### config.mk
export PLATFORM = asap7
export DESIGN_NAME = uart_tx_buffered_flat
export DESIGN_NICKNAME = d
export VERILOG_FILES = /design/src/rtl/uart_tx_buffered_pkg.sv /design/src/rtl/uart_tx_buffered_if.sv /design/src/rtl/uart_tx_buffered_fifo.sv /design/src/rtl/uart_tx_buffered.sv /design/src/flat_wrapper.sv
export SDC_FILE = /design/constraint.sdc
export NUM_CORES = 1
export LEC_CHECK = 0
export ABC_AREA = 1
export BUFFER_PORTS_ARGS = -buffer_cell BUFx2_ASAP7_75t_R
export CELL_PAD_IN_SITES_DETAIL_PLACEMENT = 1
export CELL_PAD_IN_SITES_GLOBAL_PLACEMENT = 1
export CORE_ASPECT_RATIO = 0.6
export CORE_MARGIN = 1
export CORE_UTILIZATION = 44
export CORNER = TC
export DETAILED_ROUTE_END_ITERATION = 10
export GPL_TIMING_DRIVEN = 0
export PLACE_DENSITY = 0.7
export SYNTH_ARGS = -nofsm -noshare
export SYNTH_HDL_FRONTEND = slang
export SYNTH_SLANG_ARGS = --single-unit
### constraint.sdc
# times in ps, capacitances in fF
create_clock -name clk -period 530 [get_ports clk]
set_input_delay 26.5 -clock clk [delete_from_list [all_inputs] [get_ports clk]]
set_output_delay 26.5 -clock clk [all_outputs]
set_load 3 [all_outputs]
### src/rtl/uart_tx_buffered_pkg.sv
// Shared memory-stage types: UART transmitter states and byte width.
// UART_ADDR is defined with the rest of the memory map, not here.
package MemoryTypes;

  localparam int UART_DATA_BITS = 8;

  typedef enum logic [1:0] {
    UART_IDLE,
    UART_START,
    UART_DATA,
    UART_STOP
  } UartTxState;

  // Clock cycles per serial bit (integer divide; callers keep the result >= 2).
  function automatic int uart_div(input int clk_freq_hz, input int baud_rate);
    return clk_freq_hz / baud_rate;
  endfunction

endpackage

### src/rtl/uart_tx_buffered_if.sv
// Store-path UART port: byte strobe from the memory stage plus line/status back.
interface uart_tx_buffered_if;
  import MemoryTypes::*;

  logic [UART_DATA_BITS-1:0] uart;
  logic                      uartWe;
  logic                      txd;
  logic                      busy;
  logic                      full;
  logic                      overflow;

  modport master (
    output uart, uartWe,
    input  txd, busy, full, overflow
  );

  modport slave (
    input  uart, uartWe,
    output txd, busy, full, overflow
  );

endinterface

### src/rtl/uart_tx_buffered_fifo.sv
// Synchronous byte FIFO for the UART transmitter; head is visible combinationally.
// Push is gated only by the registered full flag, never by a same-cycle pop.
module uart_tx_fifo
  import MemoryTypes::*;
#(
  parameter int DEPTH = 16
) (
  input  logic                      clk,
  input  logic                      rstN,
  input  logic                      push,
  input  logic [UART_DATA_BITS-1:0] pushData,
  input  logic                      pop,
  output logic [UART_DATA_BITS-1:0] popData,
  output logic                      empty,
  output logic                      full
);

  localparam int PTR_W = $clog2(DEPTH);
  localparam int CNT_W = PTR_W + 1;

  logic [UART_DATA_BITS-1:0] r_mem [DEPTH];
  logic [PTR_W-1:0]          r_wr_ptr;
  logic [PTR_W-1:0]          r_rd_ptr;
  logic [CNT_W-1:0]          r_count;
  logic [CNT_W-1:0]          w_count_next;
  logic                      r_empty;
  logic                      r_full;
  logic                      w_do_push;
  logic                      w_do_pop;

  assign w_do_push = push && !r_full;
  assign w_do_pop  = pop && !r_empty;

  always_comb begin
    // NOTE: default assigned first so every path drives the signal and no latch is inferred.
    w_count_next = r_count;
    case ({w_do_push, w_do_pop})
      2'b10:   w_count_next = r_count + CNT_W'(1);
      2'b01:   w_count_next = r_count - CNT_W'(1);
      default: w_count_next = r_count;
    endcase
  end

  always_ff @(posedge clk) begin
    // NOTE: non-blocking assignments so every flop samples pre-edge values.
    if (!rstN) begin
      r_wr_ptr <= '0;
      r_rd_ptr <= '0;
      r_count  <= '0;
      r_empty  <= 1'b1;
      r_full   <= 1'b0;
    end else begin
      if (w_do_push) r_wr_ptr <= r_wr_ptr + PTR_W'(1);
      if (w_do_pop)  r_rd_ptr <= r_rd_ptr + PTR_W'(1);
      r_count <= w_count_next;
      r_empty <= (w_count_next == '0);
      r_full  <= (w_count_next == CNT_W'(DEPTH));
    end
  end

  // NOTE: storage is not reset; an entry is only read after it has been written.
  always_ff @(posedge clk) begin
    if (w_do_push) r_mem[r_wr_ptr] <= pushData;
  end

  assign popData = r_mem[r_rd_ptr];
  assign empty   = r_empty;
  assign full    = r_full;

endmodule

### src/rtl/uart_tx_buffered.sv
// Buffered 8N1 UART transmitter fed by single-cycle store strobes.
// Holds the frame FSM, baud counter, shift register and sticky overflow flag.
module uart_tx_buffered
  import MemoryTypes::*;
#(
  parameter int CLK_FREQ_HZ = 50_000_000,
  parameter int BAUD_RATE   = 115_200,
  parameter int FIFO_DEPTH  = 16
) (
  input  logic               clk,
  input  logic               rstN,
  uart_tx_buffered_if.slave  bus
);

  localparam int DIV    = uart_div(CLK_FREQ_HZ, BAUD_RATE);
  localparam int BAUD_W = (DIV > 1) ? $clog2(DIV) : 1;
  localparam int BIT_W  = $clog2(UART_DATA_BITS);

  UartTxState                r_state;
  UartTxState                w_state_next;
  logic [BAUD_W-1:0]         r_baud_cnt;
  logic [BAUD_W-1:0]         w_baud_cnt_next;
  logic [BIT_W-1:0]          r_bit_idx;
  logic [BIT_W-1:0]          w_bit_idx_next;
  logic [UART_DATA_BITS-1:0] r_shift;
  logic [UART_DATA_BITS-1:0] w_shift_next;
  logic                      r_txd;
  logic                      w_txd_next;
  logic                      r_overflow;
  logic                      w_bit_end;
  logic                      w_pop;
  logic                      w_fifo_empty;
  logic                      w_fifo_full;
  logic [UART_DATA_BITS-1:0] w_pop_data;

  uart_tx_fifo #(
    .DEPTH (FIFO_DEPTH)
  ) u_fifo (
    .clk      (clk),
    .rstN     (rstN),
    .push     (bus.uartWe),
    .pushData (bus.uart),
    .pop      (w_pop),
    .popData  (w_pop_data),
    .empty    (w_fifo_empty),
    .full     (w_fifo_full)
  );

  assign w_bit_end = (r_baud_cnt == BAUD_W'(DIV - 1));

  always_comb begin
    w_state_next    = r_state;
    w_baud_cnt_next = r_baud_cnt;
    w_bit_idx_next  = r_bit_idx;
    w_shift_next    = r_shift;
    w_pop           = 1'b0;

    case (r_state)
      UART_IDLE: begin
        w_baud_cnt_next = '0;
        if (!w_fifo_empty) begin
          w_pop        = 1'b1;
          w_shift_next = w_pop_data;
          w_state_next = UART_START;
        end
      end

      UART_START: begin
        if (w_bit_end) begin
          w_baud_cnt_next = '0;
          w_bit_idx_next  = '0;
          w_state_next    = UART_DATA;
        end else begin
          w_baud_cnt_next = r_baud_cnt + BAUD_W'(1);
        end
      end

      UART_DATA: begin
        if (w_bit_end) begin
          w_baud_cnt_next = '0;
          w_shift_next    = r_shift >> 1;
          if (r_bit_idx == BIT_W'(UART_DATA_BITS - 1)) begin
            w_state_next = UART_STOP;
          end else begin
            w_bit_idx_next = r_bit_idx + BIT_W'(1);
          end
        end else begin
          w_baud_cnt_next = r_baud_cnt + BAUD_W'(1);
        end
      end

      UART_STOP: begin
        if (w_bit_end) begin
          w_baud_cnt_next = '0;
          // Chain straight into the next start bit when more bytes are queued.
          if (!w_fifo_empty) begin
            w_pop        = 1'b1;
            w_shift_next = w_pop_data;
            w_state_next = UART_START;
          end else begin
            w_state_next = UART_IDLE;
          end
        end else begin
          w_baud_cnt_next = r_baud_cnt + BAUD_W'(1);
        end
      end

      default: w_state_next = UART_IDLE;
    endcase

    // The line level is decoded from the upcoming state so txd leaves a flop.
    case (w_state_next)
      UART_START: w_txd_next = 1'b0;
      UART_DATA:  w_txd_next = w_shift_next[0];
      default:    w_txd_next = 1'b1;
    endcase
  end

  always_ff @(posedge clk) begin
    if (!rstN) begin
      r_state    <= UART_IDLE;
      r_baud_cnt <= '0;
      r_bit_idx  <= '0;
      r_shift    <= '0;
      r_txd      <= 1'b1;
      r_overflow <= 1'b0;
    end else begin
      r_state    <= w_state_next;
      r_baud_cnt <= w_baud_cnt_next;
      r_bit_idx  <= w_bit_idx_next;
      r_shift    <= w_shift_next;
      r_txd      <= w_txd_next;
      if (bus.uartWe && w_fifo_full) r_overflow <= 1'b1;
    end
  end

  assign bus.txd      = r_txd;
  assign bus.full     = w_fifo_full;
  assign bus.overflow = r_overflow;
  assign bus.busy     = (r_state != UART_IDLE) || !w_fifo_empty;

endmodule

### src/flat_wrapper.sv
// flat-port wrapper written by rule: the top's interface ports become plain ports
module uart_tx_buffered_flat import MemoryTypes::*;
#(
  parameter int CLK_FREQ_HZ = 50_000_000,
  parameter int BAUD_RATE   = 115_200,
  parameter int FIFO_DEPTH  = 16
)
  (clk, rstN, bus_uart, bus_uartWe, bus_txd, bus_busy, bus_full, bus_overflow);
  uart_tx_buffered_if bus_i ();
  input  logic clk;
  input  logic rstN;
  input wire logic [$bits(bus_i.uart)-1:0] bus_uart;
  input wire logic [$bits(bus_i.uartWe)-1:0] bus_uartWe;
  output wire logic [$bits(bus_i.txd)-1:0] bus_txd;
  output wire logic [$bits(bus_i.busy)-1:0] bus_busy;
  output wire logic [$bits(bus_i.full)-1:0] bus_full;
  output wire logic [$bits(bus_i.overflow)-1:0] bus_overflow;
  assign bus_i.uart = bus_uart;
  assign bus_i.uartWe = bus_uartWe;
  assign bus_txd = bus_i.txd;
  assign bus_busy = bus_i.busy;
  assign bus_full = bus_i.full;
  assign bus_overflow = bus_i.overflow;
  uart_tx_buffered #(.CLK_FREQ_HZ(CLK_FREQ_HZ), .BAUD_RATE(BAUD_RATE), .FIFO_DEPTH(FIFO_DEPTH)) u_core (.clk(clk), .rstN(rstN), .bus(bus_i));
endmodule
### asap7_excerpts/config.mk
# From asap7/config.mk (excerpt)
# A value set with ?= is a default, which the design's own settings replace.
export DONT_USE_CELLS          = *x1p*_ASAP7* *xp*_ASAP7*
export DONT_USE_CELLS          += SDF* ICG*
export IO_PLACER_H             ?= M4
export IO_PLACER_V             ?= M5
export PLACE_DENSITY ?= 0.60
export MIN_ROUTING_LAYER       ?= M2
export MIN_CLK_ROUTING_LAYER   ?= M4
export MAX_ROUTING_LAYER       ?= M7
### asap7_excerpts/tech.lef
# From asap7/lef/asap7_tech_1x_201209.lef (excerpt)
LAYER M2
  TYPE ROUTING ;
  DIRECTION HORIZONTAL ;
  WIDTH 0.018 ;
  PITCH 0.045 0.036 ;
END M2
LAYER M3
  TYPE ROUTING ;
  DIRECTION VERTICAL ;
  PITCH 0.036 ;
  WIDTH 0.018 ;
END M3
LAYER M4
  TYPE ROUTING ;
  DIRECTION HORIZONTAL ;
  PITCH 0.048 ;
  WIDTH 0.024 ;
END M4
LAYER M5
  TYPE ROUTING ;
  DIRECTION VERTICAL ;
  PITCH 0.048 ;
  WIDTH 0.024 ;
END M5
LAYER M6
  TYPE ROUTING ;
  DIRECTION HORIZONTAL ;
  PITCH 0.064 ;
  WIDTH 0.032 ;
END M6
LAYER M7
  TYPE ROUTING ;
  DIRECTION VERTICAL ;
  PITCH 0.064 ;
  WIDTH 0.032 ;
  TYPE ROUTING ;
  DIRECTION VERTICAL ;
END M7
# From asap7/lef/asap7sc7p5t_28_R_1x_220121a.lef (excerpt)
SITE asap7sc7p5t
  CLASS CORE ;
  SIZE 0.054 BY 0.270 ;
END asap7sc7p5t
### asap7_excerpts/setRC.tcl
# From asap7/setRC.tcl (excerpt)
# kohm/um and fF/um, for estimates until the routed wires are extracted.
set_layer_rc -layer M2 -resistance 4.62311E-02 -capacitance 1.84542E-01
set_layer_rc -layer M3 -resistance 3.63251E-02 -capacitance 1.53955E-01
set_layer_rc -layer M4 -resistance 2.03083E-02 -capacitance 1.89434E-01
set_layer_rc -layer M5 -resistance 1.93005E-02 -capacitance 1.71593E-01
set_layer_rc -layer M6 -resistance 1.18619E-02 -capacitance 1.76146E-01
set_layer_rc -layer M7 -resistance 1.25311E-02 -capacitance 1.47030E-01
set_wire_rc -signal -resistance 3.23151E-02 -capacitance 1.73323E-01
set_wire_rc -clock -resistance 5.13971E-02 -capacitance 1.44549E-01
### asap7_excerpts/cells.lib
/* An excerpt, not the whole library; the values are those that the flow read. It holds, for a
   selection of cell families, the type with the most instances after synthesis of run 1. It also
   covers part of the worst setup path after synthesis of run 1. Some of that path's arcs have their
   delay table, with only the index points near the path's slews and loads. Units and nominal
   conditions, the same in each file, are given once. Other cells, attributes and tables are
   omitted. */
/* asap7/lib/NLDM/asap7sc7p5t_AO_RVT_TT_nldm_211120.lib.gz */
library (asap7sc7p5t_AO_RVT_TT_nldm_211120) {
  delay_model : table_lookup;
  capacitive_load_unit (1,ff);
  leakage_power_unit : "1pW";
  time_unit : "1ps";
  voltage_unit : "1V";
  nom_temperature : 25;
  nom_voltage : 0.7;
  operating_conditions (PVT_0P7V_25C) {
    process : 1;
    temperature : 25;
    voltage : 0.7;
  }
  cell (AO21x1_ASAP7_75t_R) {
    area : 0.08748;
    leakage_power () {
      value : 121.333;
    }
    pin (Y) {
      direction : output;
      function : "(A1 * A2) + (B)";
    }
    pin (A1) {
      direction : input;
      capacitance : 0.556025;
    }
    pin (A2) {
      direction : input;
      capacitance : 0.57002;
    }
    pin (B) {
      direction : input;
      capacitance : 0.570737;
    }
  }
}
/* asap7/lib/NLDM/asap7sc7p5t_INVBUF_RVT_TT_nldm_220122.lib.gz */
library (asap7sc7p5t_INVBUF_RVT_TT_nldm_211120) {
  lu_table_template (delay_template_7x7_x1) {
    variable_1 : input_net_transition;
    variable_2 : total_output_net_capacitance;
  }
  cell (INVx1_ASAP7_75t_R) {
    area : 0.04374;
    pin (Y) {
      direction : output;
      function : "!A";
      timing () {
        related_pin : "A";
        timing_sense : negative_unate;
        timing_type : combinational;
        cell_fall (delay_template_7x7_x1) {
          index_1 ("40, 80");
          index_2 ("1.44, 2.88");
          values ( \
            "17.8226, 24.5832", \
            "23.7179, 33.1966" \
          );
        }
      }
    }
    pin (A) {
      direction : input;
      capacitance : 0.619928;
    }
  }
}
/* asap7/lib/NLDM/asap7sc7p5t_OA_RVT_TT_nldm_211120.lib.gz */
library (asap7sc7p5t_OA_RVT_TT_nldm_211120) {
  lu_table_template (delay_template_7x7_x1) {
    variable_1 : input_net_transition;
    variable_2 : total_output_net_capacitance;
  }
  cell (OAI21x1_ASAP7_75t_R) {
    area : 0.11664;
    pin (Y) {
      direction : output;
      function : "(!A1 * !A2) + (!B)";
      timing () {
        related_pin : "A2";
        timing_sense : negative_unate;
        timing_type : combinational;
        cell_fall (delay_template_7x7_x1) {
          index_1 ("10, 20, 40");
          index_2 ("1.44, 2.88, 5.76");
          values ( \
            "11.2579, 15.4091, 23.6117", \
            "13.4981, 17.8524, 26.0543", \
            "16.9359, 21.9755, 30.9006" \
          );
        }
      }
    }
    pin (A1) {
      direction : input;
      capacitance : 1.1124;
    }
    pin (A2) {
      direction : input;
      capacitance : 0.952497;
    }
    pin (B) {
      direction : input;
      capacitance : 1.25069;
    }
  }
}
/* asap7/lib/NLDM/asap7sc7p5t_SEQ_RVT_TT_nldm_220123.lib */
library (asap7sc7p5t_SEQ_RVT_TT_nldm_220123) {
  cell (DFFHQNx1_ASAP7_75t_R) {
    area : 0.2916;
    leakage_power () {
      value : 229.737;
    }
    pin (QN) {
      direction : output;
      function : "IQN";
    }
    pin (CLK) {
      direction : input;
      capacitance : 0.474736;
    }
    pin (D) {
      direction : input;
      capacitance : 0.558822;
    }
    ff (IQN,IQNN) {
      clocked_on : "CLK";
      next_state : "!D";
    }
  }
}
/* asap7/lib/NLDM/asap7sc7p5t_SIMPLE_RVT_TT_nldm_211120.lib.gz */
library (asap7sc7p5t_SIMPLE_RVT_TT_nldm_211120) {
  lu_table_template (delay_template_7x7_x1) {
    variable_1 : input_net_transition;
    variable_2 : total_output_net_capacitance;
  }
  cell (NAND2x2_ASAP7_75t_R) {
    area : 0.1458;
    pin (Y) {
      direction : output;
      function : "(!A) + (!B)";
      timing () {
        related_pin : "A";
        timing_sense : negative_unate;
        timing_type : combinational;
        cell_rise (delay_template_7x7_x1) {
          index_1 ("10, 20, 40, 80");
          index_2 ("1.44, 2.88, 5.76");
          values ( \
            "12.0015, 14.9962, 20.89", \
            "15.6461, 18.69, 24.5359", \
            "21.1904, 25.2834, 32.0861", \
            "28.903, 34.6813, 43.8463" \
          );
        }
      }
    }
    pin (A) {
      direction : input;
      capacitance : 1.92205;
    }
    pin (B) {
      direction : input;
      capacitance : 2.03952;
    }
  }
  cell (NOR2x1_ASAP7_75t_R) {
    area : 0.08748;
    leakage_power () {
      value : 82.0628;
    }
    pin (Y) {
      direction : output;
      function : "(!A * !B)";
    }
    pin (A) {
      direction : input;
      capacitance : 1.00136;
    }
    pin (B) {
      direction : input;
      capacitance : 1.01718;
    }
  }
  cell (NOR2x2_ASAP7_75t_R) {
    area : 0.1458;
    pin (Y) {
      direction : output;
      function : "(!A * !B)";
      timing () {
        related_pin : "B";
        timing_sense : negative_unate;
        timing_type : combinational;
        cell_fall (delay_template_7x7_x1) {
          index_1 ("20, 40, 80, 160");
          index_2 ("2.88, 5.76");
          values ( \
            "14.945, 20.0166", \
            "19.7415, 26.3428", \
            "26.1443, 35.2838", \
            "35.0518, 47.4939" \
          );
        }
      }
    }
    pin (A) {
      direction : input;
      capacitance : 1.93079;
    }
    pin (B) {
      direction : input;
      capacitance : 2.05083;
    }
  }
}
### After elaboration in Yosys (flattened, before gate mapping)

Memories as Yosys holds them, arrays and structs flattened. A register that Yosys moved wholly into a read port is not among the register bits.
Index checks and enable logic that the tools add are counted.

* add/subtract/negate cells: 6
* equal/unequal tests: 14
* multiplexer cells: 26
* reduce and logical (&&, ||, !) cells: 14

Operators by type and width (count)
* 8-bit 2-to-1 mux: 3
* 8-bit one-hot mux with 3 select lines: 1
* 9-bit one-hot mux with 2 select lines: 1
* 2-bit 2-to-1 mux: 5
* 5-bit one-hot mux with 2 select lines: 1
* 9-bit by 1-bit adder with 9-bit output (second input constant): 1
* 9-bit equality test (second input constant): 1
* 3-bit 2-to-1 mux: 3
* 9-bit 2-to-1 mux: 1
* 4-bit by 1-bit adder with 4-bit output (second input constant): 2
* 2-bit equality test (second input constant): 4
* 4-bit 2-to-1 mux: 2
* 2-bit one-hot mux with 4 select lines: 1
* 2-bit by 1-bit equality test with 1-bit output (second input constant): 3
* 2-bit by 1-bit inequality test with 1-bit output (second input constant): 3
* 3-bit one-hot mux with 2 select lines: 1
* 5-bit by 1-bit adder with 5-bit output (second input constant): 1
* 5-bit equality test (second input constant): 1
* 5-bit logical NOT: 1
* 1-bit 2-to-1 mux: 5
* 5-bit by 1-bit subtractor with 5-bit output (second input constant): 1
* 1-bit one-hot mux with 2 select lines: 2
* 4-bit AND reduction: 1
* 2-bit nonzero test: 2
* 10 further kinds: 13

* register bits: 39
* RAM bits: 128
* input bits: 11
* word-level logic and storage cells: 73
* memories kept: 1

Memory list
* u_core.u_fifo.r_mem: depth 16, bits a word 8, read ports 1, clocked after memory_dff 1, wr ports 1, line uart_tx_buffered_fifo.sv:21 `logic [UART_DATA_BITS-1:0] r_mem [DEPTH];`

### Depth between registers and ports, before layout

Gate-level depths: netlist of run 1.

* depth in word-level cells: 7
* mapped depth: 14
* gate-level depth less buffers: 14

### Hierarchy

A second synthesis of run 1 with hierarchy kept.

* cell total of the unflattened synthesis: 931
* area total of the unflattened synthesis: 121.378 µm²

By module, submodules not included
* uart_tx_fifo: times used 1, cells an instance 765, area an instance 100.675 µm², sequential area each 42.865 µm²
* uart_tx_buffered: times used 1, cells an instance 166, area an instance 20.704 µm², sequential area each 6.998 µm²

### Worst setup path before layout of run 1

Ideal clock, no wire load.

* kind: register to register
* from: register u_core.r_baud_cnt[4]
* to: register u_core.u_fifo.r_full, in the netlist u_core.u_fifo.full
* data arrival time: 356.5 ps
* required time: 509.7 ps
* slack: 153.2 ps
* stages on the path, launching flop included: 14
* path buffers: 0
* clock period less this slack: 376.8 ps
* cell sequence: DFFHQNx1 -> NOR2x2 -> INVx1 -> NOR3x2 -> AOI21x1 -> NOR2x2 -> FAx1 -> INVx1 -> NAND2x2 -> OAI21x1 -> AND2x2 -> NOR2x2 -> INVx3 -> NOR2x2

* cells in the longest elaborated chain, start to end: 7

Ends and longest elaborated chain
* from (decl): line uart_tx_buffered.sv:21 `logic [BAUD_W-1:0] r_baud_cnt;`
* from (signal assigned): line uart_tx_buffered.sv:129 `r_baud_cnt <= w_baud_cnt_next;`
* 9-bit equality test *: line uart_tx_buffered.sv:49 `assign w_bit_end = (r_baud_cnt == BAUD_W'(DIV - 1));`
* 1-bit 2-to-1 mux *: line uart_tx_buffered.sv:93 `if (w_bit_end) begin`
* 1-bit one-hot mux with 2 select lines *: line uart_tx_buffered.sv:58 `case (r_state)`
* 1-bit logical AND *: line uart_tx_buffered_fifo.sv:32 `assign w_do_pop = pop && !r_empty;`
* 2-bit by 1-bit equality test with 1-bit output / 2-bit equality test (equally long branches): line uart_tx_buffered_fifo.sv:37 `case ({w_do_push, w_do_pop})`
* 5-bit one-hot mux with 2 select lines *: line uart_tx_buffered_fifo.sv:37
* 5-bit equality test *: line uart_tx_buffered_fifo.sv:57 `r_full <= (w_count_next == CNT_W'(DEPTH));`
* to (signal assigned): line uart_tx_buffered_fifo.sv:57
* to (decl): line uart_tx_buffered_fifo.sv:27 `logic r_full;`

Mark *: on every way between the ends. The rest lies on a longest branch, timed or not.
A chain may end at the register's enable or synchronous reset.

### Worst setup path in the final report of run 1

Ends and elaborated chain as after synthesis.

### Use of the excerpt's cells after synthesis of run 1

Instances and area
* AO21x1: count 298, area 26.069 µm²
* DFFHQNx1: count 171, area 49.864 µm²
* NOR2x1: count 148, area 12.947 µm²
* INVx1: count 51, area 2.231 µm²
* OAI21x1: count 18, area 2.100 µm²
* NOR2x2: count 6, area 0.875 µm²
* NAND2x2: count 4, area 0.583 µm²
* types not in the excerpt (23): count 226, area 21.666 µm²
* all cells: count 922, area 116.334 µm²

### Cell delays on the worst setup path before layout of run 1

Ideal clock, no wire load.

* kind: register to register
* clock arrival at the launching flip-flop: 0.0 ps

Arcs
* DFFHQNx1: timing arc CLK->QN, edge in and out rise->rise, slew at the input 0.0 ps, fanout 4, output load 4.97 fF, cell delay 67.6 ps, output arrival 67.6 ps
* NOR2x2: timing arc B->Y, edge in and out rise->fall, slew at the input 54.3 ps, fanout 2, output load 2.89 fF, cell delay 22.0 ps, output arrival 89.7 ps
* INVx1: timing arc A->Y, edge in and out fall->rise, slew at the input 23.1 ps, fanout 1, output load 2.29 fF, cell delay 19.7 ps, output arrival 109.4 ps
* NOR3x2: timing arc C->Y, edge in and out rise->fall, slew at the input 25.2 ps, fanout 4, output load 3.01 fF, cell delay 21.6 ps, output arrival 131.0 ps
* AOI21x1: timing arc A2->Y, edge in and out fall->rise, slew at the input 23.4 ps, fanout 6, output load 7.02 fF, cell delay 39.8 ps, output arrival 170.7 ps
* NOR2x2: timing arc B->Y, edge in and out rise->fall, slew at the input 67.0 ps, fanout 3, output load 4.49 fF, cell delay 28.7 ps, output arrival 199.4 ps
* FAx1: timing arc CI->CON, edge in and out fall->rise, slew at the input 31.0 ps, fanout 3, output load 2.43 fF, cell delay 40.5 ps, output arrival 239.9 ps
* INVx1: timing arc A->Y, edge in and out rise->fall, slew at the input 63.2 ps, fanout 1, output load 1.85 fF, cell delay 23.6 ps, output arrival 263.5 ps
* NAND2x2: timing arc A->Y, edge in and out fall->rise, slew at the input 26.5 ps, fanout 3, output load 2.80 fF, cell delay 20.6 ps, output arrival 284.2 ps
* OAI21x1: timing arc A2->Y, edge in and out rise->fall, slew at the input 22.7 ps, fanout 2, output load 1.48 fF, cell delay 14.1 ps, output arrival 298.2 ps
* AND2x2: timing arc B->Y, edge in and out fall->fall, slew at the input 16.5 ps, fanout 1, output load 1.93 fF, cell delay 24.1 ps, output arrival 322.4 ps
* NOR2x2: timing arc A->Y, edge in and out fall->rise, slew at the input 11.6 ps, fanout 3, output load 3.46 fF, cell delay 15.4 ps, output arrival 337.8 ps
* INVx3: timing arc A->Y, edge in and out rise->fall, slew at the input 21.8 ps, fanout 1, output load 1.93 fF, cell delay 9.5 ps, output arrival 347.4 ps
* NOR2x2: timing arc A->Y, edge in and out fall->rise, slew at the input 9.9 ps, fanout 1, output load 0.56 fF, cell delay 9.1 ps, output arrival 356.5 ps

* data arrival time: 356.5 ps
* required time: 509.7 ps
* slack: 153.2 ps

==> impl_summary.txt, run 1 <==
----------------------------------------------------
[Run status]
  Run status ... finished, final reports clean

[Timing]
  Worst clock skew ... a little over 7 ps
  Worst setup slack after layout ... about 120 ps
  Crit share post-route ... between 70 and 80%
  Headroom to the max-slew limit ... a little under two thirds
  Setup repair after global routing missed its margin ... false
  Pin slew with the least headroom to its limit ... 116.6 ps
  Final setup violation count ... 0
  Final Critical Period ... 412.6 ps
  Fmax ... 2423 MHz
  Total Neg Setup Slack ... 0 ps
  Number of pins with negative max-slew slack in the final report ... 0
  Hold violation total from the final report ... 0

[Synthesis]
  Share of the synthesized area in compound gates (AO/OA/AOI/OAI) ... slightly below 30%
  Post-synthesis simple-gate area fraction ... between 20% and 30%
  Sequential area share after synthesis ... a little over two fifths
  Combinational family with the most area after synthesis ... compound AO/OA/AOI/OAI gates
  Top cell types by occurrence after synthesis ... AO21x1 (298), DFFHQNx1 (171), NOR2x1 (148), BUFx2 (65), INVx1 (51)
  Cell accounting for the most synthesized area ... DFFHQNx1
  Largest cells by area after synthesis ... DFFHQNx1 (43%), AO21x1 (22%), NOR2x1 (11%), BUFx2 (4.1%), AND3x1 (3.4%)
  Synthesized netlist net count ... roughly 930
  Most frequent cell after synthesis ... AO21x1
  Post-synthesis area per instance ... between 0.1 and 0.15 um2
  Synth async-reset ratio ... 0%
  Primary FF master, synth ... DFFHQNx1
  Top cell type's share of synthesized area ... a little over two fifths
  Adder-cell share of the synthesized area ... 0.1755%
  Number of storage elements in the synthesis netlist ... between 150 and 200
  Post-synthesis instance area ... ~120 um2
  Count of different cell masters after synthesis ... 30
  XOR/XNOR Fraction of Synth Area ... 0%
  Count of yosys warnings during synthesis ... 1
  Number of cells produced by synthesis ... 922

[Power and ir drop]
  Power Dens Cells ... 11390 nW/um2
  Maximum resistive drop on vdd ... around 3100 uV
  Lkg Pwr ... between 100 and 150 nW

[Final layout]
  Final Cell Area ... 128.9 um2
  Final design utilization ... between 40% and 50%
  Antenna fix cells ... 0
  Fraction of final layout cells sized beyond drive strength 1 ... about a fifth
  Number of nets in the final layout ... a little under 1000
  Area Growth Syn to Fin ... 10.84%

[Die]
  Die footprint ... 335.6 um2
  Horizontal die dimension ... around 23 um
  Die outline height ... 14.60 um
  Initial core utilization ... about 45%
  Core area ... ~260 um2
  Total number of placement rows ... 46
  Number of ports placed on the die boundary ... 15

[GRT]
  Global-route wire length before repair ... around 4400 um
  Overall overflow remaining after global route ... 0
  GRT Resource Usage Total ... 11.02%
  Vias in the first global route ... about 7500
  Pin count of the biggest net entering global routing ... 17

[Critical path]
  Arr. time, crit path ... 487 ps
  Crit path cell chain ... NOR2x2, INVx1, NOR3x2, AOI21x1, NOR2x2, FAx1, INVx1, NAND2x2, OAI21x1, AND2x2, NOR2x2, INVx3, NOR2x2
  Endpoint required time on the critical path ... around 600 ps
  Class of the most critical setup path ... reg -> reg
  Delay of the slowest critical-path stage ... about 76 ps
  Worst Reg2Reg Path Length in Cells ... 13
  Reg-to-reg critical path startpoint ... u_core.r_baud_cnt[4]
  Destination of the worst register-to-register timing path ... u_core.u_fifo.full
  Critical path launch point type ... flop
  Setup slack of the worst register-to-register path ... around 120 ps
  Category of the worst setup path capture point ... flop
  Source of the critical timing path ... u_core.r_baud_cnt[4]
  Cell with the largest stage delay on the worst path ... DFFHQNx1
  Crit Path Max Fanout ... 6
  Top cell by count, worst path ... NOR2x2

[Worst hold path]
  Cell depth of the worst hold path ... 4
  Hold path start ... bus_uart[3]
  End of the worst hold path ... u_core.u_fifo.r_mem[7][3]
  Class of the most critical hold timing path ... in -> reg

[Routing]
  DR pass1 iterations ... 4
  Remaining antenna violation count ... 0
  DRC violations left ... 0
  Detail-routed via count per cell ... 7.852
  WL final ... 2996 um
  WL/cell ... 2.774 um
  Number of violations reported at the end of detailed-routing iteration 0 ... roughly 220
  Number of vias in the routed layout ... about 8500

[Flow run]
  Max_cap viols ... 0

[CTS]
  Number of buffers created by CTS ... 17
  TritonCTS clock tree ... done
  Root buffer cell ... BUFx4
  Number of setup buffers added after CTS ... 0
  Number of buffers on the longest clock path ... 2
  Clock network latency to the later pin of the worst-skew pair ... roughly 90 ps
  Depth of the CTS H-tree ... 4
  CTS resizes ... 0
  CTS sink count ... ~170
  Clock slew seen by the registers of the worst setup and hold paths ... a little under 20 ps

[Placed design]
  Final GP Congestion ... between 0.6 and 0.7
  Placement-stage cell area ... 120.0 um2
  Port Buf Inserts ... 14
  Worst setup timing slack at the placement stage ... 117.8 ps
  Half-perimeter wire length after placement ... between 2000 and 2500 um

----------------------------------------------------
==> worst max-delay path: cells and delay by family (launching register included) <==
family,cells,cell delay (ps)
and+or+nand+nor,7,155
AOI/OAI and AO/OA,2,61
buffers and inverters,3,57
adders and majority gates,1,45
DFF,1,76
==> cells in the final DEF, fill, tap and decap left out, types with 15 or more instances in the layout <==
| cell | count |
|---|---|
| DFFHQNx1 | 171 |
| INVx1 | 51 |
| AO21x1 | 298 |
| OAI21x1 | 18 |
| AOI21x1 | 22 |
| NAND2x1 | 23 |
| AND3x1 | 45 |
| NOR2x1 | 148 |
| AND2x2 | 21 |
| BUFx10 | 17 |
| BUFx2 | 99 |
| OA21x2 | 15 |
==> repair_timing <==
| action | 4_1_cts | 5_1_grt |
|---|---|---|
| endpoints found under the setup margin | 0 | 0 |
| endpoints found under the hold margin | 58 | 0 |
| hold buffers | 20 | 0 |
==> registers in the layout, indices dropped and copies added (netlist names), named ones only <==
| signal | flops |
|---|---|
| u_core.u_fifo.r_mem | 128 |
| u_core.r_baud_cnt | 9 |
| u_core.r_shift | 8 |
| u_core.u_fifo.r_count | 5 |
| u_core.u_fifo.r_rd_ptr | 4 |
| u_core.u_fifo.r_wr_ptr | 4 |
| u_core.r_bit_idx | 3 |
| u_core.r_state | 2 |
| u_core.bus.overflow | 1 |
| u_core.bus.txd | 1 |
| u_core.u_fifo.empty | 1 |
| u_core.u_fifo.full | 1 |
==> layer usage <==
layer	track usage [%]	wire [um]	vias to the layer above
M1	-	-	3189
M2	30.72	1463	4807
M3	17.91	1202	439
M4	3.090	284	45
M5	2.395	45	0
M6	0	0	0
M7	0	0	-
==> kinds of logic (layout without fill, tap and decap cells) <==
family	after synthesis	after routing
AO/OA/AOI/OAI	363	363
AND/OR/NAND/NOR	263	263
flip-flops	171	171
adder cells (fa/ha/maj)	1	1
buffers and inverters	124	190
==> through the flow <==
| stage | power (mW) | instances | hold slack (ps) |
|---|---|---|---|
| floorplan | 0.9707 | 922 | 34.70 |
| global placement | 1.044 | 1028 | 63.41 |
| detailed placement | 1.048 | 1028 | 62.31 |
| CTS | 1.469 | 1080 | 1.818 |
| global route | 1.507 | 1080 | 0.4714 |
| finish | 1.468 | 1080 | 5.582 |
==> area by class of cell <==
type | instances | area (um2)
Clock buffer | 24 | 6.197
Multi-Input combinational cell | 627 | 58.93
Inverter | 57 | 2.595
Tap cell | 92 | 2.683
Buffer | 67 | 4.943
Fill cell | 1719 | 131.3
Timing Repair Buffer | 34 | 2.479
Sequential cell | 171 | 49.86
Clock inverter | 8 | 1.254
==> how the worst max path moves through the flow <==
stage | to
finish | u_core.u_fifo.full
global route | u_core.u_fifo.full
CTS | u_core.u_fifo.full
detailed placement | u_core.u_fifo.full
global placement | u_core.u_fifo.full
floorplan | u_core.u_fifo.full
==> where the power goes <==
part / switching (mW) / total (mW) / internal, mW / leakage (nW)
Clock: 0.165 / 0.426 / 0.262 / 10.7
Combinational: 0.259 / 0.476 / 0.218 / 69.1
Sequential: 0.0554 / 0.566 / 0.510 / 37.5
No activity file was read; power rests on OpenSTA's default activity.
==> run 2, diff against run 1 <==
clock period = 419 ps   (was 530 ps; I/O delays follow)
==> impl_summary.txt, run 2 (synthesized netlist as in run 1, its figures left out) <==
----------------------------------------------------
[Die]
  Die footprint ... 335.6 um2 (unchanged)
  Die outline height ... 14.60 um (unchanged)
  Initial core utilization ... 44.71% (unchanged)
  Total number of placement rows ... 46 (unchanged)
  Horizontal die dimension ... 22.99 um (unchanged)
  Number of ports placed on the die boundary ... 15 (unchanged)
  Core area ... 260.2 um2 (unchanged)

[Power and ir drop]
  Power Dens Cells ... 14400 nW/um2 (+26%)
  Lkg Pwr ... 118.3 nW (+0.90%)
  Overall power after layout ... 1.869 mW (+27%)
  Maximum resistive drop on vdd ... 3996 uV (+27%)

[Worst hold path]
  Class of the most critical hold timing path ... in -> reg

[CTS]
  Root buffer cell ... BUFx4
  TritonCTS clock tree ... done
  Depth of the CTS H-tree ... 4 (unchanged)
  Number of buffers on the longest clock path ... 2 (unchanged)
  CTS sink count ... 171 (unchanged)
  Number of buffers created by CTS ... 17 (unchanged)
  Clock slew seen by the registers of the worst setup and hold paths ... 17 ps (-2 ps)
  Clock network latency to the later pin of the worst-skew pair ... 90 ps (about the same)
  CTS resizes ... 0 (unchanged)

[GRT]
  GRT Resource Usage Total ... 11.06% (+0.037 points)
  Vias in the first global route ... 7538 (+0.21%)
  Pin count of the biggest net entering global routing ... 17 (unchanged)
  Overall overflow remaining after global route ... 0 (unchanged)
  Global-route wire length before repair ... 4430 um (+0.39%)

[Timing]
  Fmax ... 2487 MHz (+2.6%)
  Crit share post-route ... 95.97% (+18 points)
  Final setup violation count ... 0 (unchanged)
  Worst clock skew ... 6.883 ps (-0.1938 ps)
  Hold_ws ... 3.612 ps (-1.970 ps)
  Pin slew with the least headroom to its limit ... 119.1 ps (+2.527 ps)
  Headroom to the max-slew limit ... 62.77% (-0.79 points)
  Hold violation total from the final report ... 0 (unchanged)
  Total Neg Setup Slack ... 0 ps (unchanged)
  Final Critical Period ... 402.1 ps (-10.52 ps)
  Setup repair after global routing missed its margin ... false
  Number of pins with negative max-slew slack in the final report ... 0 (unchanged)

[Routing]
  WL/cell ... 2.758 um (-0.58%)
  DRC violations left ... 0 (unchanged)
  Detail-routed via count per cell ... 7.810 (-0.53%)
  DR pass1 iterations ... 4 (unchanged)
  Remaining antenna violation count ... 0 (unchanged)
  Number of violations reported at the end of detailed-routing iteration 0 ... 214 (-3.2%)
  WL final ... 3009 um (+0.43%)
  Number of vias in the routed layout ... 8521 (+0.48%)

[Critical path]
  Class of the most critical setup path ... reg -> reg
  Delay of the slowest critical-path stage ... 76 ps (about the same)
  Cell with the largest stage delay on the worst path ... DFFHQNx1
  Top cell by count, worst path ... NOR2x2
  Crit Path Max Fanout ... 6 (unchanged)
  Arr. time, crit path ... 477 ps (-10 ps)
  Critical path launch point type ... flop
  Critical path buffer and inverter count ... 3 (unchanged)
  Endpoint required time on the critical path ... 494 ps (-111 ps)
  Category of the worst setup path capture point ... flop
  Kind of cell adding the most delay to the critical path ... simple AND/OR/NAND/NOR gates
  Crit path cell chain ... NOR2x2, INVx1, NOR3x2, AOI21x1, NOR2x2, FAx1, INVx1, NAND2x2, OAI21x1, AND2x2, NOR2x2, INVx3, NOR2x2

[Final layout]
  Number of flip-flops in the largest register ... 128 (unchanged)
  Antenna fix cells ... 0 (unchanged)
  Area Growth Syn to Fin ... 11.58%
  Number of nets in the final layout ... 998 (+1.1%)
  Top library cells by usage in the layout, fill and taps aside ... AO21x1 (298), DFFHQNx1 (171), NOR2x1 (148), BUFx2 (106), INVx1 (51)
  Largest register by flop count ... u_core.u_fifo.r_mem
  Largest registers in the final layout ... u_core.u_fifo.r_mem x128, u_core.r_baud_cnt x9, u_core.r_shift x8
  Final Cell Area ... 129.8 um2 (+0.67%)
  Most common cell after layout, fill and taps aside ... AO21x1
  Filler Cells Inserted ... 1735 (+0.93%)
  Fraction of final layout cells sized beyond drive strength 1 ... 20.32% (+0.89 points)
  Multi-input gate area in the final layout ... 58.93 um2 (unchanged)
  Register cell area after layout ... 49.86 um2 (unchanged)

[Placed design]
  Final GP Congestion ... 0.6138 (unchanged)
  Port Buf Inserts ... 14 (unchanged)
  Placement-stage cell area ... 120.0 um2 (unchanged)
  Half-perimeter wire length after placement ... 2100 um (unchanged)

[Flow run]
  Max_cap viols ... 0 (unchanged)

[Run status]
  Run status ... finished, final reports clean

----------------------------------------------------
-- run 2: path summary, 6_finish.rpt --
path | from | to | cells after the start | slack [ps]
hold / removal | bus_uart[4] | u_core.u_fifo.r_mem[6][4] | 4 | 4
hold reg to reg | u_core.r_bit_idx[1] | u_core.r_bit_idx[1] | 1 | 63
setup / recovery | u_core.r_baud_cnt[4] | u_core.u_fifo.full | 13 | 17
setup reg to reg | u_core.r_baud_cnt[4] | u_core.u_fifo.full | 13 | 17
-- run 2: worst reg2reg max path: stages, from the launching register on --
cell and delay (ps):
DFFHQNx1 76, NOR2x2 24, INVx1 21, NOR3x2 25, AOI21x1 40, NOR2x2 31
FAx1 45, INVx1 26, NAND2x2 23, OAI21x1 15, AND2x2 25, NOR2x2 17
INVx3 11, NOR2x2 10
-- run 2: layout make-up --
| class | instances | share of cell area [%] |
|---|---|---|
| plain buffers | 67 | 3.808 |
| inverters | 57 | 1.999 |
| clock buffers | 24 | 4.774 |
| multi-input cells | 627 | 45.40 |
| repair buffers | 45 | 2.572 |
| well taps | 92 | 2.067 |
| clock inverters | 8 | 0.9660 |
| flip-flops and latches | 171 | 38.41 |
-- run 2: per-layer routing --
| layer | global-route usage (%) | up-vias | wire [um] |
|---|---|---|---|
| M1 | - | 3211 | - |
| M2 | 30.76 | 4799 | 1439 |
| M3 | 18.02 | 464 | 1213 |
| M4 | 3.113 | 47 | 311 |
| M5 | 2.395 | 0 | 45 |
| M6 | 0 | 0 | 0 |
| M7 | 0 | - | 0 |
-- run 2: power by group --
| part | switching (mW) | leakage (nW) | internal, mW |
|---|---|---|---|
| sequential | 0.0702 | 37.5 | 0.645 |
| combinational | 0.329 | 70.2 | 0.284 |
| clock | 0.209 | 10.7 | 0.331 |
| total | 0.608 | 118 | 1.26 |
-- run 2: metrics by stage --
stage	setup slack, ps	std cells	utilization (%)
after floorplan	42.23	922	-
after global placement	10.99	1028	46.13
after detailed placement	6.779	1028	46.13
after CTS	2.251	1087	49.75
after global routing	6.237	1091	49.88
final	16.87	1091	49.88
-- run 2: timing repair --
action,CTS,global route
setup buffers,0,4
hold buffers,27,0
endpoints found under the setup margin,0,2
hold endpoints to repair,63,0
==> run 3, diff against run 2 <==
GPL_TIMING_DRIVEN = unset   (was 0)
RECOVER_POWER = 25   (was unset)
SETUP_SLACK_MARGIN = 30.0   (was unset)
==> impl_summary.txt, run 3 (synthesized netlist as in run 1, its figures left out) <==
----------------------------------------------------
[Run status]
  Run status ... finished, final reports clean

[CTS]
  Clock network latency to the later pin of the worst-skew pair ... 88 ps (-2 ps)
  Depth of the CTS H-tree ... 4 (unchanged)
  TritonCTS clock tree ... done
  Root buffer cell ... BUFx4
  Number of buffers on the longest clock path ... 2 (unchanged)
  Clock slew seen by the registers of the worst setup and hold paths ... 17 ps (about the same)
  CTS sink count ... 171 (unchanged)
  Number of buffers created by CTS ... 17 (unchanged)

[Critical path]
  Arr. time, crit path ... 455 ps (-21 ps)
  Category of the worst setup path capture point ... flop
  Class of the most critical setup path ... reg -> reg
  Crit Path Max Fanout ... 4 (-2)
  Endpoint required time on the critical path ... 498 ps (+5 ps)
  Critical path launch point type ... flop

[Power and ir drop]
  Lkg Pwr ... 108.9 nW (-8.0%)
  Maximum resistive drop on vdd ... 4246 uV (+6.3%)
  Power Dens Cells ... 13880 nW/um2 (-3.6%)

[Die]
  Total number of placement rows ... 46 (unchanged)
  Horizontal die dimension ... 22.99 um (unchanged)
  Core area ... 260.2 um2 (unchanged)
  Die outline height ... 14.60 um (unchanged)
  Number of ports placed on the die boundary ... 15 (unchanged)
  Die footprint ... 335.6 um2 (unchanged)
  Initial core utilization ... 44.71% (unchanged)

[Final layout]
  Filler Cells Inserted ... 1665 (-4.0%)
  Register cell area after layout ... 49.91 um2 (about the same)
  Post-route insts no fill ... 1028 (-5.8%)
  Area Growth Syn to Fin ... 5.815%
  Final Cell Area ... 123.1 um2 (-5.2%)
  Top library cells by usage in the layout, fill and taps aside ... AO21x1 (298), DFFHQNx1 (168), NOR2x1 (148), INVx1 (52), BUFx2 (46)
  Antenna fix cells ... 0 (unchanged)
  Fraction of final layout cells sized beyond drive strength 1 ... 15.06% (-5.3 points)
  Most common cell after layout, fill and taps aside ... AO21x1
  Largest register by flop count ... u_core.u_fifo.r_mem
  Number of flip-flops in the largest register ... 128 (unchanged)
  Largest registers in the final layout ... u_core.u_fifo.r_mem x128, u_core.r_baud_cnt x9, u_core.r_shift x8
  Multi-input gate area in the final layout ... 58.80 um2 (-0.22%)
  Number of nets in the final layout ... 937 (-6.1%)

[Placed design]
  Cell count after placement ... 970 (-5.6%)
  Placement-stage cell area ... 116.1 um2 (-3.3%)
  Port Buf Inserts ... 14 (unchanged)
  Final GP Congestion ... 0.5706 (-7.0%)
  Half-perimeter wire length after placement ... 1683 um (-20%)

[Timing]
  Hold_ws ... 6.492 ps (+2.880 ps)
  Worst clock skew ... 6.240 ps (-0.6429 ps)
  Setup repair after global routing missed its margin ... false
  Total Neg Setup Slack ... 0 ps (unchanged)
  Number of pins with negative max-slew slack in the final report ... 0 (unchanged)
  Final Critical Period ... 376.2 ps (-25.91 ps)
  Headroom to the max-slew limit ... 48.57% (-14 points)
  Crit share post-route ... 89.79% (-6.2 points)
  Pin slew with the least headroom to its limit ... 164.6 ps (+45.44 ps)
  Fmax ... 2658 MHz (+6.9%)
  Final setup violation count ... 0 (unchanged)
  Hold violation total from the final report ... 0 (unchanged)

[Routing]
  Number of vias in the routed layout ... 7926 (-7.0%)
  Detail-routed via count per cell ... 7.710 (-1.3%)
  DRC violations left ... 0 (unchanged)
  WL final ... 2531 um (-16%)
  Number of violations reported at the end of detailed-routing iteration 0 ... 146 (-32%)
  Remaining antenna violation count ... 0 (unchanged)
  DR pass1 iterations ... 3 (-1)
  WL/cell ... 2.462 um (-11%)

[GRT]
  GRT Resource Usage Total ... 9.385% (-1.7 points)
  Global-route wire length before repair ... 3931 um (-11%)
  Pin count of the biggest net entering global routing ... 65 (+48)
  Overall overflow remaining after global route ... 0 (unchanged)
  Vias in the first global route ... 7634 (+1.3%)

[Flow run]
  Max_cap viols ... 0 (unchanged)

[Worst hold path]
  Class of the most critical hold timing path ... in -> reg

----------------------------------------------------
[run 3: changes by cell type in the layout (fill, tap and decap cells not counted), moves of 2 or more]
cell / change
BUFx2: -60
BUFx24: -6
BUFx10: +5
DFFHQNx1: -3
DFFHQNx2: +3
BUFx6f: +2
CKINVDCx5p33: -2
INVx5: -2
INVx6: -2
[run 3: layout make-up]
cell class / instances / share of cell area (%)
multi-input cells: 627 / 47.77
flip-flops and latches: 171 / 40.54
clock buffers: 27 / 4.003
repair buffers: 51 / 3.210
well taps: 92 / 2.179
inverters: 57 / 2.096
clock inverters: 3 / 0.2014
[run 3: worst paths after layout]
path,from,end,slack (ps),cells past startpoint
max,u_core.r_baud_cnt[1],u_core.u_fifo.empty,43,13
min,bus_uart[3],u_core.u_fifo.r_mem[15][3],6,3
max reg2reg,u_core.r_baud_cnt[1],u_core.u_fifo.empty,43,13
min reg2reg,u_core.r_bit_idx[1],u_core.r_bit_idx[1],64,1
[run 3: power by group]
part / internal [mW] / leakage (nW) / total, mW / switching, mW
clock: 0.241 / 7.49 / 0.418 / 0.177
combinational: 0.268 / 63.8 / 0.574 / 0.306
sequential: 0.647 / 37.6 / 0.718 / 0.0702
total: 1.16 / 109 / 1.71 / 0.553
[run 3: routing by layer]
layer	share of wire (%)	vias up	wire, um	global-route usage, %
M1	-	3088	-	-
M2	46	4456	1153	23.19
M3	46	351	1171	18.18
M4	6.8	31	172	2.183
M5	1.3	0	33	2.002
M6	0	0	0	0
M7	0	-	0	0
[run 3: through the flow]
step                      total power [mW]  utilization (%)  setup slack (ps)
after CTS                            1.716            47.36             39.23
after global routing                 1.763            47.31             26.72
after floorplan                      1.228                -             42.23
after detailed placement             1.302            44.61             37.66
after global placement               1.291            44.61             48.77
final                                1.709            47.31             42.78
[run 3: repair_timing]
| action | in CTS | in global routing |
|---|---|---|
| setup buffers | 0 | 1 |
| endpoints found under the setup margin | 0 | 1 |
| hold endpoints to repair | 145 | 0 |
| hold buffers | 27 | 0 |
| gates resized for setup | 0 | 2 |
[run 3: critical path: stages, from the launching register on]
cell,delay (ps)
DFFHQNx1,64
INVx1,24
NOR2x1,19
NAND2x2,19
NOR3x2,19
AOI21x1,26
NOR2x2,25
FAx1,39
BUFx3,29
NAND3x1,13
NAND3x1,32
AOI21x1,17
NAND2x1,26
AOI21x1,13
